**src/rtl/ddc_frame_packer.sv**
```systemverilog
// ddc_frame_packer
// Rounds the four 34-bit DDC sample streams (L/R, I/Q) to 16 bits and packs
// each sample set into one 64-bit word {L_i, L_q, R_i, R_q}. It then frames the
// words into packets of PKT_WORDS payload words, each preceded by a header word
// {MAGIC, PKT_WORDS[15:0], seq_num}. The result is a valid/ready stream.
//
// Ports
//   rd_clk, rst_n            clock, asynchronous active-low reset
//   din_L_i/L_q/R_i/R_q      signed DATA_WIDTH samples; din_valid qualifies all four
//   pkt_en                   enables accepting samples and starting packets
//   dout, dout_valid         output word and its valid flag
//   dout_ready               sink accepts dout this cycle
//   dout_sop, dout_eop       header word / last payload word markers
//   seq_num                  sequence number of the current or next packet
//   ovf_cnt                  saturating count of sample sets dropped on a full buffer
module ddc_frame_packer #(
  parameter int          DATA_WIDTH = 34,
  parameter int          OUT_WIDTH  = 16,
  parameter int          PKT_WORDS  = 256,
  parameter int          FIFO_AW    = 4,
  parameter logic [15:0] MAGIC      = 16'hDDC5
) (
  input  logic                         rd_clk,
  input  logic                         rst_n,
  input  logic signed [DATA_WIDTH-1:0] din_L_i,
  input  logic signed [DATA_WIDTH-1:0] din_L_q,
  input  logic signed [DATA_WIDTH-1:0] din_R_i,
  input  logic signed [DATA_WIDTH-1:0] din_R_q,
  input  logic                         din_valid,
  input  logic                         pkt_en,
  output logic [63:0]                  dout,
  output logic                         dout_valid,
  input  logic                         dout_ready,
  output logic                         dout_sop,
  output logic                         dout_eop,
  output logic [31:0]                  seq_num,
  output logic [15:0]                  ovf_cnt
);

  localparam int S     = DATA_WIDTH - OUT_WIDTH;
  localparam int DEPTH = 1 << FIFO_AW;

  localparam logic [1:0] ST_IDLE = 2'd0;
  localparam logic [1:0] ST_HDR  = 2'd1;
  localparam logic [1:0] ST_PAY  = 2'd2;

  localparam logic [15:0]      PKT_LEN  = 16'(PKT_WORDS);
  localparam logic [15:0]      LAST_IDX = 16'(PKT_WORDS - 1);
  localparam logic [FIFO_AW:0] FULL_CNT = (FIFO_AW + 1)'(DEPTH);

  // Round half up by adding half an output LSB, then keep the upper bits.
  // Only non-negative inputs can carry into the sign bit, so saturation is
  // one-sided.
  function automatic logic signed [OUT_WIDTH-1:0] round_sat(
    input logic signed [DATA_WIDTH-1:0] x
  );
    logic signed [DATA_WIDTH:0] half;
    logic signed [DATA_WIDTH:0] r;
    half = $signed({{(DATA_WIDTH - S + 1){1'b0}}, 1'b1, {(S - 1){1'b0}}});
    r    = $signed({x[DATA_WIDTH-1], x}) + half;
    if (!x[DATA_WIDTH-1] && r[DATA_WIDTH-1]) begin
      return {1'b0, {(OUT_WIDTH - 1){1'b1}}};
    end
    return r[DATA_WIDTH-1:S];
  endfunction

  // ---- Stage p0: rounding register ----
  logic [63:0] smp_p0_q;
  logic        vld_p0_q;

  always_ff @(posedge rd_clk or negedge rst_n) begin
    if (!rst_n) vld_p0_q <= 1'b0;
    else        vld_p0_q <= din_valid;
  end

  always_ff @(posedge rd_clk) begin
    if (din_valid) begin
      smp_p0_q <= {round_sat(din_L_i), round_sat(din_L_q),
                   round_sat(din_R_i), round_sat(din_R_q)};
    end
  end

  // ---- Stage p1: elastic buffer ----
  logic [63:0]        mem_q [DEPTH];
  logic [FIFO_AW-1:0] wr_ptr_q, rd_ptr_q;
  logic [FIFO_AW:0]   cnt_q;
  logic               buf_empty, buf_full, wr_gate, wr_en, drop, rd_en;
  logic [1:0]         state_q, state_d;

  assign buf_empty = (cnt_q == '0);
  assign buf_full  = (cnt_q == FULL_CNT);
  // Once a packet has started, samples keep flowing in regardless of pkt_en.
  assign wr_gate   = (state_q == ST_IDLE) ? pkt_en : 1'b1;
  // A read in the same cycle frees a slot, so a full buffer still accepts.
  assign wr_en     = vld_p0_q && wr_gate && (!buf_full || rd_en);
  assign drop      = vld_p0_q && wr_gate && buf_full && !rd_en;

  always_ff @(posedge rd_clk) begin
    if (wr_en) mem_q[wr_ptr_q] <= smp_p0_q;
  end

  // ---- Stage p2: framing FSM and output register ----
  logic [63:0] dout_q, dout_d;
  logic        dvld_q, dvld_d, sop_q, sop_d, eop_q, eop_d, xfer;
  logic [15:0] wcnt_q, wcnt_d, ovf_q;
  logic [31:0] seq_q, seq_d;

  assign xfer = dvld_q && dout_ready;

  always_comb begin
    state_d = state_q;
    dout_d  = dout_q;
    dvld_d  = dvld_q && !dout_ready;
    sop_d   = xfer ? 1'b0 : sop_q;
    eop_d   = xfer ? 1'b0 : eop_q;
    wcnt_d  = wcnt_q;
    seq_d   = seq_q;
    rd_en   = 1'b0;
    case (state_q)
      ST_IDLE: begin
        if (pkt_en && !buf_empty) begin
          dout_d  = {MAGIC, PKT_LEN, seq_q};
          dvld_d  = 1'b1;
          sop_d   = 1'b1;
          state_d = ST_HDR;
        end
      end
      ST_HDR: begin
        if (xfer) begin
          state_d = ST_PAY;
          wcnt_d  = '0;
          if (!buf_empty) begin
            rd_en  = 1'b1;
            dout_d = mem_q[rd_ptr_q];
            dvld_d = 1'b1;
            eop_d  = (LAST_IDX == 16'd0);
            wcnt_d = 16'd1;
          end
        end
      end
      ST_PAY: begin
        if (xfer && eop_q) begin
          seq_d = seq_q + 32'd1;
          // Next header goes out straight after the eop beat, no idle cycle.
          if (pkt_en && !buf_empty) begin
            dout_d  = {MAGIC, PKT_LEN, seq_d};
            dvld_d  = 1'b1;
            sop_d   = 1'b1;
            state_d = ST_HDR;
          end else begin
            state_d = ST_IDLE;
          end
        end else if ((!dvld_q || xfer) && (wcnt_q != PKT_LEN) && !buf_empty) begin
          rd_en  = 1'b1;
          dout_d = mem_q[rd_ptr_q];
          dvld_d = 1'b1;
          eop_d  = (wcnt_q == LAST_IDX);
          wcnt_d = wcnt_q + 16'd1;
        end
      end
      default: state_d = ST_IDLE;
    endcase
  end

  always_ff @(posedge rd_clk or negedge rst_n) begin
    if (!rst_n) begin
      wr_ptr_q <= '0;
      rd_ptr_q <= '0;
      cnt_q    <= '0;
      state_q  <= ST_IDLE;
      dout_q   <= '0;
      dvld_q   <= 1'b0;
      sop_q    <= 1'b0;
      eop_q    <= 1'b0;
      wcnt_q   <= '0;
      seq_q    <= '0;
      ovf_q    <= '0;
    end else begin
      if (wr_en) wr_ptr_q <= wr_ptr_q + FIFO_AW'(1);
      if (rd_en) rd_ptr_q <= rd_ptr_q + FIFO_AW'(1);
      case ({wr_en, rd_en})
        2'b10:   cnt_q <= cnt_q + (FIFO_AW + 1)'(1);
        2'b01:   cnt_q <= cnt_q - (FIFO_AW + 1)'(1);
        default: cnt_q <= cnt_q;
      endcase
      if (drop && (ovf_q != 16'hFFFF)) ovf_q <= ovf_q + 16'd1;
      state_q <= state_d;
      dout_q  <= dout_d;
      dvld_q  <= dvld_d;
      sop_q   <= sop_d;
      eop_q   <= eop_d;
      wcnt_q  <= wcnt_d;
      seq_q   <= seq_d;
    end
  end

  assign dout       = dout_q;
  assign dout_valid = dvld_q;
  assign dout_sop   = sop_q;
  assign dout_eop   = eop_q;
  assign seq_num    = seq_q;
  assign ovf_cnt    = ovf_q;

endmodule
```
**config.mk**
```make
export PLATFORM = ihp-sg13g2
export DESIGN_NAME = ddc_frame_packer
export DESIGN_NICKNAME = d
export VERILOG_FILES = /design/src/rtl/ddc_frame_packer.sv
export SDC_FILE = /design/constraint.sdc
export NUM_CORES = 1
export LEC_CHECK = 0
export BUFFER_PORTS_ARGS = -buffer_cell sg13g2_buf_2
export CORE_MARGIN = 25
export CORE_UTILIZATION = 43
export DETAILED_ROUTE_END_ITERATION = 7
export PLACE_DENSITY_LB_ADDON = 0.08
export SETUP_SLACK_MARGIN = 0.5
export SYNTH_ARGS = -nofsm -noshare
export SYNTH_HDL_FRONTEND = slang
export SYNTH_SLANG_ARGS = --single-unit
export TNS_END_PERCENT = 50
```
**constraint.sdc**
```tcl
create_clock -name rd_clk -period 2.81 [get_ports rd_clk]
set_clock_uncertainty 0.1 [all_clocks]
set_input_delay 0.1405 -clock rd_clk [delete_from_list [all_inputs] [get_ports rd_clk]]
set_output_delay 0.1405 -clock rd_clk [all_outputs]
set_load 0.01 [all_outputs]
```
==> run summary, run 1 <==
Status: finished with violations
Violated checks: fanout limit
Minimum clock period after layout: 2280 ps
RSZ-0062 raised after global routing: yes
Height of the die: 552 um
Number of global-route vias before repair: 38.3k
Initial antenna violation count: 0
VDD IR max: 0.00824 V
Post-detail-place hpwl: 153000 um
Ratio of cells with drive above 1 in the final layout: 10.7%
Area after DPL: 116000 sq um
Comb pwr share: 25.8%
Power Dens Cells: 556 nW/um^2
Final setup vio count: 0
Post-Layout Cell Count: 5847
Fmax achieved: 438 MHz
Area Overhead vs Synth: 18.2%
Yosys Warn Count: 1
CTS tree: done
IO buf count: 187
Period utilization: 81.3%
Worst setup slack for register-to-register paths: 620 ps
Inserted Clock Buffers: 204
Well Taps: 0
Sw frac: 21.8%
Clk slew on worst S/H paths: 30 ps
Sequential group share of total power: 51.2%
Internal: 55.7 mW
Worst-margin pin slew: 559 ps
Sequential fraction of the synthesis area: 55.9%
Clk Latency, worst-skew pair: 440 ps
ANT cells: 0
First-pass GRT wire length: 307000 um
Most frequent cells in the layout: 1233 x dfrbpq_1, 1088 x tiehi, 1087 x mux2_1, 423 x buf_1, 310 x buf_2
Row cnt: 132
H-Tree Depth: 5
NetSw: 15.5 mW
Post-synthesis cell area: 108000 sq um
Via/cell ratio: 5.92
Inst Count DP: 5452
Worst Path Required: 3030 ps
Fin nets: 5984
Synth Register Bits: 1235
Crit path max fanout: 8
Pins over their fanout limit: 1
Pin count of the biggest net entering global routing: 17
Root Driver: buf_16
Synthesized netlist cell count: 4120
Clock power frac: 23.0%
Gpl congestion: 0.511
Hold crit path type: primary input to flop
Placeable Area: 250000 sq um
Mean Syn Cell Area: 26.3 sq um
Global route overflow: 0
Drt total wl: 209000 um
Max Transition Viols Final: 0
Die W: 552 um
Post-route cell area: 128000 sq um
Worst hold slack: 45.1 ps
Crit start category: primary input
Routed WL per cell: 35.8 um
Max Cap Viol: 0
LEAKAGE: 8580 nW
DRT Pass-1 Iters: 5
Slew margin rel.: 77.7%
Via count: 34.6k
Initial core utilization: 43.3%
Cell variety after synth: 39
Commonest non-fill, non-tap cell in the layout: dfrbpq_1
Drt initial violations: 1457
Longest Clk Path Bufs: 4
Crit. End Element: flop
Number of top-level pins: 256
Routed Antenna Nets: 0
GRT Resource Usage Total: 8.78%
Final hold vios: 0
Sink Count: 1235
Post-route DRC: 0
Worst Path Arrival: 2500 ps
Fin util: 51.2%
Die Area: 305000 sq um
Main synth FF type: dfrbpq_1
Crit Path Class: primary input to flop
## cells by family (layout without fill, tap and decap cells)
| kind of cell | after synthesis | after routing | share of synthesized area [%] |
|---|---|---|---|
| AOI/OAI and AO/OA | 286 | 286 | 2.76 |
| other | 1 | 1088 | 0.00670 |
| DFF | 1235 | 1235 | 55.9 |
| and+or+nand+nor | 459 | 459 | 4.06 |
| muxes | 1377 | 1377 | 28.4 |
| buffers and inverters | 633 | 1273 | 7.17 |
| xor gates and xnor gates | 129 | 129 | 1.73 |
## synthesized netlist by cell type (all sizes together), types with 42 or more instances
cell	instances	area share [%]
a21o	42	0.49
a21oi	73	0.62
a22oi	68	0.68
buf	514	6.6
dfrbpq	1235	56
inv	119	0.60
mux2	1087	18
mux4	290	10
nand2	88	0.60
nand3	69	0.58
nand4	44	0.44
nor2	65	0.44
o21ai	82	0.69
xnor2	79	1.1
xor2	50	0.67
## path summary, 6_finish.rpt
check | cells after the start | startpoint | end
max | 11 | din_R_i[19] | smp_p0_q[27]
min | 4 | din_R_q[18] | smp_p0_q[3]
max reg2reg | 11 | state_q[1] | mem_q[12][18]
min reg2reg | 2 | dout[16] | dout[16]
max in group asynchronous | 5 | rst_n | dout[53]
min in group asynchronous | 2 | rst_n | dout[5]
## worst max-delay path, cell delays in order
cell           delay [ps]
dlygate4sd3_1         350
buf_2                 100
and4_1                190
and3_1                200
buf_1                 230
and3_1                210
nand3_1               110
xor2_1                120
dlygate4sd3_1         400
a22oi_1                70
dlygate4sd3_1         380
## layer usage
metal	wire [um]	part of all wire [%]	global-route usage (%)	vias up
Metal5	0	0	0	-
Metal4	1790	0.85	0.0676	0
Metal3	103000	49	15.9	259
Metal2	104000	50	19.4	15843
Metal1	-	-	-	18493
## state kept, by name (all words and copies together), names as in the netlist, 2 cells and up
| name | flops |
|---|---|
| mem_q | 1024 |
| dout | 64 |
| smp_p0_q | 64 |
| seq_num | 32 |
| ovf_cnt | 16 |
| wcnt_q | 16 |
| cnt_q | 5 |
| rd_ptr_q | 4 |
| wr_ptr_q | 4 |
| state_q | 2 |
## repair_timing
action | in CTS | in global routing
endpoints found under the hold margin | 98 | 0
pin swaps | 14 | 8
cloned | 0 | 0
setup buffers | 42 | 6
gates resized for setup | 8 | 30
hold buffers | 137 | 0
endpoints found under the setup margin | 873 | 377
## power by group through the flow
stage                     combinational (mW)  sequential (mW)  clock, mW
after floorplan                         14.5             35.6          0
after global placement                  18.3             36.6          0
after detailed placement                18.3             36.7          0
after CTS                               18.7             36.5       16.6
after global routing                    19.9             37.0       17.2
final                                   18.4             36.4       16.4
## final cells by class
cell class	count	area, sq um
Fill cell	13071	122000
Sequential cell	1235	60500
Multi-Input combinational cell	2251	40000
Clock buffer	210	9530
Timing Repair Buffer	944	9410
Tie cell	1088	7900
Inverter	119	650
## metrics by stage
stage | setup slack (ps) | power (mW) | TNS, ps
after floorplan | 1150 | 50.1 | 0
after global placement | 21.2 | 54.9 | 0
after detailed placement | -3.21 | 55.0 | -5.13
after CTS | 277 | 71.7 | 0
after global routing | 468 | 74.2 | 0
final | 526 | 71.2 | 0
Note: power is estimated with default switching activity, not from simulation.
==> inputs of run 2 (changes only) <==
clock period = 2.15 ns   (was 2.81 ns; I/O delays follow)
==> run summary, run 2 (synthesized netlist as in run 1, its figures left out) <==
Status: finished with violations
Violated checks: fanout limit
CTS tree: done
Initial core utilization: 43.3% (unchanged)
Via/cell ratio: 5.88 (-0.70%)
Max reg flops: 1024 (unchanged)
Crit Path Class: primary input to flop
H-Tree Depth: 5 (unchanged)
VDD IR max: 0.0155 V (+88%)
Fmax achieved: 536 MHz
Gpl congestion: 0.509 (-0.45%)
Slowest stage delay, CP: 490 ps (+90 ps)
Worst Path Arrival: 2040 ps (-460 ps)
DRT Pass-1 Iters: 4 (-1)
Final setup vio count: 0 (unchanged)
Worst Path Required: 2330 ps (-700 ps)
Crit path max fanout: 6 (-2)
Die Area: 305000 sq um (unchanged)
Fin util: 54.1% (+2.9 points)
Reg2Reg Depth: 12 (+1)
Inserted Clock Buffers: 204 (unchanged)
IO buf count: 187 (unchanged)
LEAKAGE: 8350 nW (-2.7%)
Number of top-level pins: 256 (unchanged)
Routed Antenna Nets: 0 (unchanged)
Crit. End Element: flop
Worst hold path cell count: 6 (+2)
TNS Setup: 0 ps (unchanged)
Area Overhead vs Synth: 25.0%
Commonest non-fill, non-tap cell in the layout: dfrbpq_1
Die W: 552 um (unchanged)
Longest Clk Path Bufs: 4 (unchanged)
Post-detail-place hpwl: 154000 um (+0.91%)
RSZ-0062 raised after global routing: yes
Ratio of cells with drive above 1 in the final layout: 14.4% (+3.8 points)
Pins over their fanout limit: 1 (unchanged)
Root Driver: buf_16
Max Transition Viols Final: 0 (unchanged)
Period utilization: 86.7%
Post-route cell area: 135000 sq um (+5.8%)
Routed WL per cell: 35.2 um (-1.6%)
Drt total wl: 212000 um (+1.1%)
Cell Chain, Critical Path: buf_2 > dlygate4sd3_1 > nand3_1 > nor2_1 > nand4_1 > nor4_2 > o21ai_1 > o21ai_1
Via count: 35.3k (+2.1%)
First-pass GRT wire length: 309000 um (+0.50%)
Area after DPL: 117000 sq um (+1.5%)
Post-route DRC: 0 (unchanged)
Worst path slowest cell: nor4_2
Most frequent cells in the layout: 1221 x dfrbpq_1, 1088 x tiehi, 1087 x mux2_1, 392 x buf_1, 325 x buf_16
Clk Latency, worst-skew pair: 430 ps (about the same)
Global route overflow: 0 (unchanged)
Pin count of the biggest net entering global routing: 17 (unchanged)
GRT Resource Usage Total: 8.81% (+0.028 points)
Final hold vios: 0 (unchanged)
ANT cells: 0 (unchanged)
Top cell by count, worst path: o21ai_1
Placeable Area: 250000 sq um (unchanged)
Row cnt: 132 (unchanged)
Power Dens Cells: 704 nW/um^2 (+27%)
Worst-margin pin slew: 571 ps (+11.4 ps)
Minimum clock period after layout: 1860 ps
Clk slew on worst S/H paths: 20 ps (about the same)
Sink Count: 1235 (unchanged)
Total Power: 95.3 mW (+34%)
Number of global-route vias before repair: 38.8k (+1.2%)
Initial antenna violation count: 2 (+2)
Crit start category: primary input
Fin nets: 6148 (+2.7%)
Well Taps: 0 (unchanged)
Hold crit path type: primary input to flop
Max Cap Viol: 0 (unchanged)
Drt initial violations: 1440 (-1.2%)
Slew margin rel.: 77.2% (-0.45 points)
Worst setup slack for register-to-register paths: 350 ps (-270 ps)
Height of the die: 552 um (unchanged)
Most flops, register: mem_q
-- run 2: cell types whose count changed in the layout (fill, tap and decap cells not counted), moves of 4 or more --
cell           change
dfrbpq_1          -12
buf_8            +113
nand2_1            -5
dlygate4sd3_1     -17
nand2_2            +5
buf_1             -31
nor2_2             +4
buf_2             -18
buf_16           +115
nor2_1             -4
dfrbpq_2          +12
-- run 2: final timing paths --
path	start	endpoint
max	din_R_i[25]	smp_p0_q[18]
max reg2reg	wcnt_q[14]	mem_q[8][46]
min in group asynchronous	rst_n	dout[22]
min reg2reg	ovf_cnt[11]	ovf_cnt[11]
min	din_R_i[23]	smp_p0_q[29]
max in group asynchronous	rst_n	dout[14]
-- run 2: area by class of cell --
| type | count | area (sq um) |
|---|---|---|
| fillers | 12568 | 115000 |
| flip-flops and latches | 1235 | 60500 |
| multi-input cells | 2251 | 40100 |
| repair buffers | 1108 | 16700 |
| clock buffers | 210 | 9530 |
| tie cells | 1088 | 7900 |
| inverters | 119 | 650 |
-- run 2: metal layers --
layer,up-vias,wire (um),global-route usage (%)
Metal5,-,0,0
Metal4,0,1960,0.0567
Metal3,271,101000,15.4
Metal2,16183,109000,20.2
Metal1,18861,-,-
-- run 2: stage by stage --
step           hold slack (ps)  setup slack [ps]  instances
6_report                   155               285       6011
5_1_grt                   41.8               192       6011
4_1_cts                   3.94               219       5917
3_5_place_dp               181              88.8       5516
3_3_place_gp               180              92.7       5516
2_1_floorplan             39.7               495       5207
-- run 2: report_power, final --
group          internal (mW)  switching [mW]
Sequential              44.3            3.34
Combinational           16.2            10.1
Clock                   14.2            7.19
-- run 2: worst max-delay path, delay by kind of cell --
kind,cells,cell delay (ps)
buffers and inverters,2,440
and+or+nand+nor,4,1090
AOI/OAI and AO/OA,2,380
-- run 2: repair_timing --
action | 4_1_cts | 5_1_grt
gates resized for setup | 285 | 215
endpoints found under the setup margin | 1127 | 1178
setup buffers | 69 | 94
hold buffers | 122 | 0
pin swaps | 15 | 27
hold endpoints to repair | 74 | 0
==> inputs of run 3 (changes only) <==
BUFFER_PORTS_ARGS = -buffer_cell sg13g2_buf_4   (was -buffer_cell sg13g2_buf_2)
==> run summary, run 3 (synthesized netlist as in run 1, its figures left out) <==
Status: finished with violations
Height of the die: 552 um (unchanged)
Commonest non-fill, non-tap cell in the layout: dfrbpq_1
Hold_sp: din_L_q[18]
Final hold vios: 0 (unchanged)
Post-route DRC: 0 (unchanged)
Final setup vio count: 0 (unchanged)
Max Cap Viol: 0 (unchanged)
Post-detail-place hpwl: 154000 um (-0.22%)
H-Tree Depth: 5 (unchanged)
Number of global-route vias before repair: 38.8k (+0.095%)
Period utilization: 83.2% (-3.5 points)
Area Overhead vs Synth: 28.7%
Power Dens Cells: 695 nW/um^2 (-1.2%)
GRT Resource Usage Total: 8.79% (-0.018 points)
DRT Pass-1 Iters: 5 (+1)
Ratio of cells with drive above 1 in the final layout: 15.2% (+0.80 points)
Row cnt: 132 (unchanged)
Number of top-level pins: 256 (unchanged)
IO buf count: 187 (unchanged)
Min-Delay Endpoint: smp_p0_q[41]
Total Power: 96.9 mW (+1.7%)
Reg2Reg Depth: 12 (unchanged)
Root Driver: buf_16
Gpl congestion: 0.509 (about the same)
Worst Path Required: 2350 ps (+20 ps)
Worst path slowest cell: dfrbpq_2
Reg2reg start: state_q[0]
Die W: 552 um (unchanged)
Well Taps: 0 (unchanged)
Worst-margin pin slew: 567 ps (-3.83 ps)
Worst Path Arrival: 1990 ps (-50 ps)
Sink Count: 1235 (unchanged)
R2r endpoint: mem_q[9][55]
Final WS setup: 361 ps (+75.8 ps)
Minimum clock period after layout: 1790 ps (-75.8 ps)
Crit. End Element: flop
CTS tree: done
Clk Latency, worst-skew pair: 430 ps (about the same)
Max reg flops: 1024 (unchanged)
Via/cell ratio: 5.85 (-0.50%)
Initial antenna violation count: 0 (-2)
Die Area: 305000 sq um (unchanged)
Global route overflow: 0 (unchanged)
Drt initial violations: 1502 (+4.3%)
Crit Path Class: flop to flop
Longest Clk Path Bufs: 4 (unchanged)
Routed Antenna Nets: 0 (unchanged)
Hold crit path type: primary input to flop
Drt total wl: 211000 um (-0.40%)
Worst hold path cell count: 6 (unchanged)
Most flops, register: mem_q
First-pass GRT wire length: 309000 um (+0.26%)
TNS Setup: 0 ps (unchanged)
Slowest stage delay, CP: 200 ps (-290 ps)
RSZ-0062 raised after global routing: yes
Placeable Area: 250000 sq um (unchanged)
Most frequent cells in the layout: 1217 x dfrbpq_1, 1088 x tiehi, 1087 x mux2_1, 409 x buf_16, 374 x buf_1
Worst setup slack for register-to-register paths: 360 ps (about the same)
Fmax achieved: 559 MHz (+4.2%)
Via count: 35.3k (-0.15%)
CP bufs+invs: 6 (+4)
Post-Place Worst Slack: -50.6 ps (-139 ps)
Crit start category: flop
Max Transition Viols Final: 0 (unchanged)
LEAKAGE: 8220 nW (-1.5%)
Fin nets: 6168 (+0.33%)
Violated checks: fanout limit
Inserted Clock Buffers: 204 (unchanged)
Pins over their fanout limit: 1 (unchanged)
Critical path's top delay family: buffers and inverters
Slew margin rel.: 77.4% (+0.15 points)
Pin count of the biggest net entering global routing: 17 (unchanged)
Routed WL per cell: 35.0 um (-0.74%)
Fin util: 55.7% (+1.6 points)
Cell Chain, Critical Path: buf_1 > nor2b_2 > nand2_2 > nor3_2 > a21oi_2 > buf_8 > buf_16 > nor3_2 > buf_8 > buf_16 > buf_4 > mux2_1
Initial core utilization: 43.3% (unchanged)
VDD IR max: 0.0180 V (+16%)
Clk slew on worst S/H paths: 20 ps (about the same)
Crit path max fanout: 7 (+1)
run 3: cell count changes in the layout (fill, tap and decap cells not counted), sizes merged:
cell,change
buf,+20
antennanp,+1
dlygate4sd2,-1
dlygate4sd3,+1
run 3: power breakdown:
part / internal [mW] / switching [mW]
Sequential: 44.3 / 3.35
Combinational: 17.5 / 10.3
Clock: 14.2 / 7.18
run 3: cell type report:
type,instances,area [sq um]
inverters,119,650
tie cells,1088,7900
multi-input cells,2251,40200
repair buffers,1128,20600
fillers,12301,111000
clock buffers,210,9530
flip-flops and latches,1235,60500
diodes,1,5.44
run 3: how the worst max path moves through the flow:
stage | from | cells past startpoint | to
floorplan | cnt_q[0] | 12 | mem_q[6][13]
global placement | cnt_q[2] | 9 | mem_q[1][62]
detailed placement | state_q[0] | 9 | mem_q[1][61]
CTS | wcnt_q[14] | 9 | mem_q[0][14]
global route | dout_valid | 11 | mem_q[4][40]
finish | state_q[0] | 12 | mem_q[9][55]
run 3: stage by stage:
stage / cells / instance area, sq um / hold slack [ps]
6_report: 6032 / 139000 / 150
5_1_grt: 6031 / 139000 / 44.9
4_1_cts: 5915 / 135000 / 35.0
3_5_place_dp: 5494 / 118000 / 178
3_3_place_gp: 5494 / 118000 / 176
2_1_floorplan: 5207 / 116000 / 39.7
run 3: metal layers:
layer / vias to the layer above / global-route usage (%) / routed length [um] / part of all wire, %
Metal4: 2 / 0.0932 / 2000 / 0.95
Metal5: - / 0 / 1 / 0.00047
Metal2: 16126 / 20.3 / 110000 / 52
Metal1: 18889 / - / - / -
Metal3: 245 / 15.2 / 99300 / 47
run 3: worst register-to-register path, stage delays in order, from the launching register on:
cell and delay [ps]:
dfrbpq_2 200, buf_1 90, nor2b_2 70, nand2_2 80
nor3_2 130, a21oi_2 90, buf_8 110, buf_16 100
nor3_2 180, buf_8 190, buf_16 100, buf_4 80
mux2_1 150
run 3: timing repair:
item | 4_1_cts | 5_1_grt
pin swaps | 22 | 61
resized for setup | 327 | 341
hold buffers | 122 | 0
setup buffers | 89 | 116
setup endpoints to repair | 1136 | 1176
cloned | 0 | 0
endpoints found under the hold margin | 89 | 0
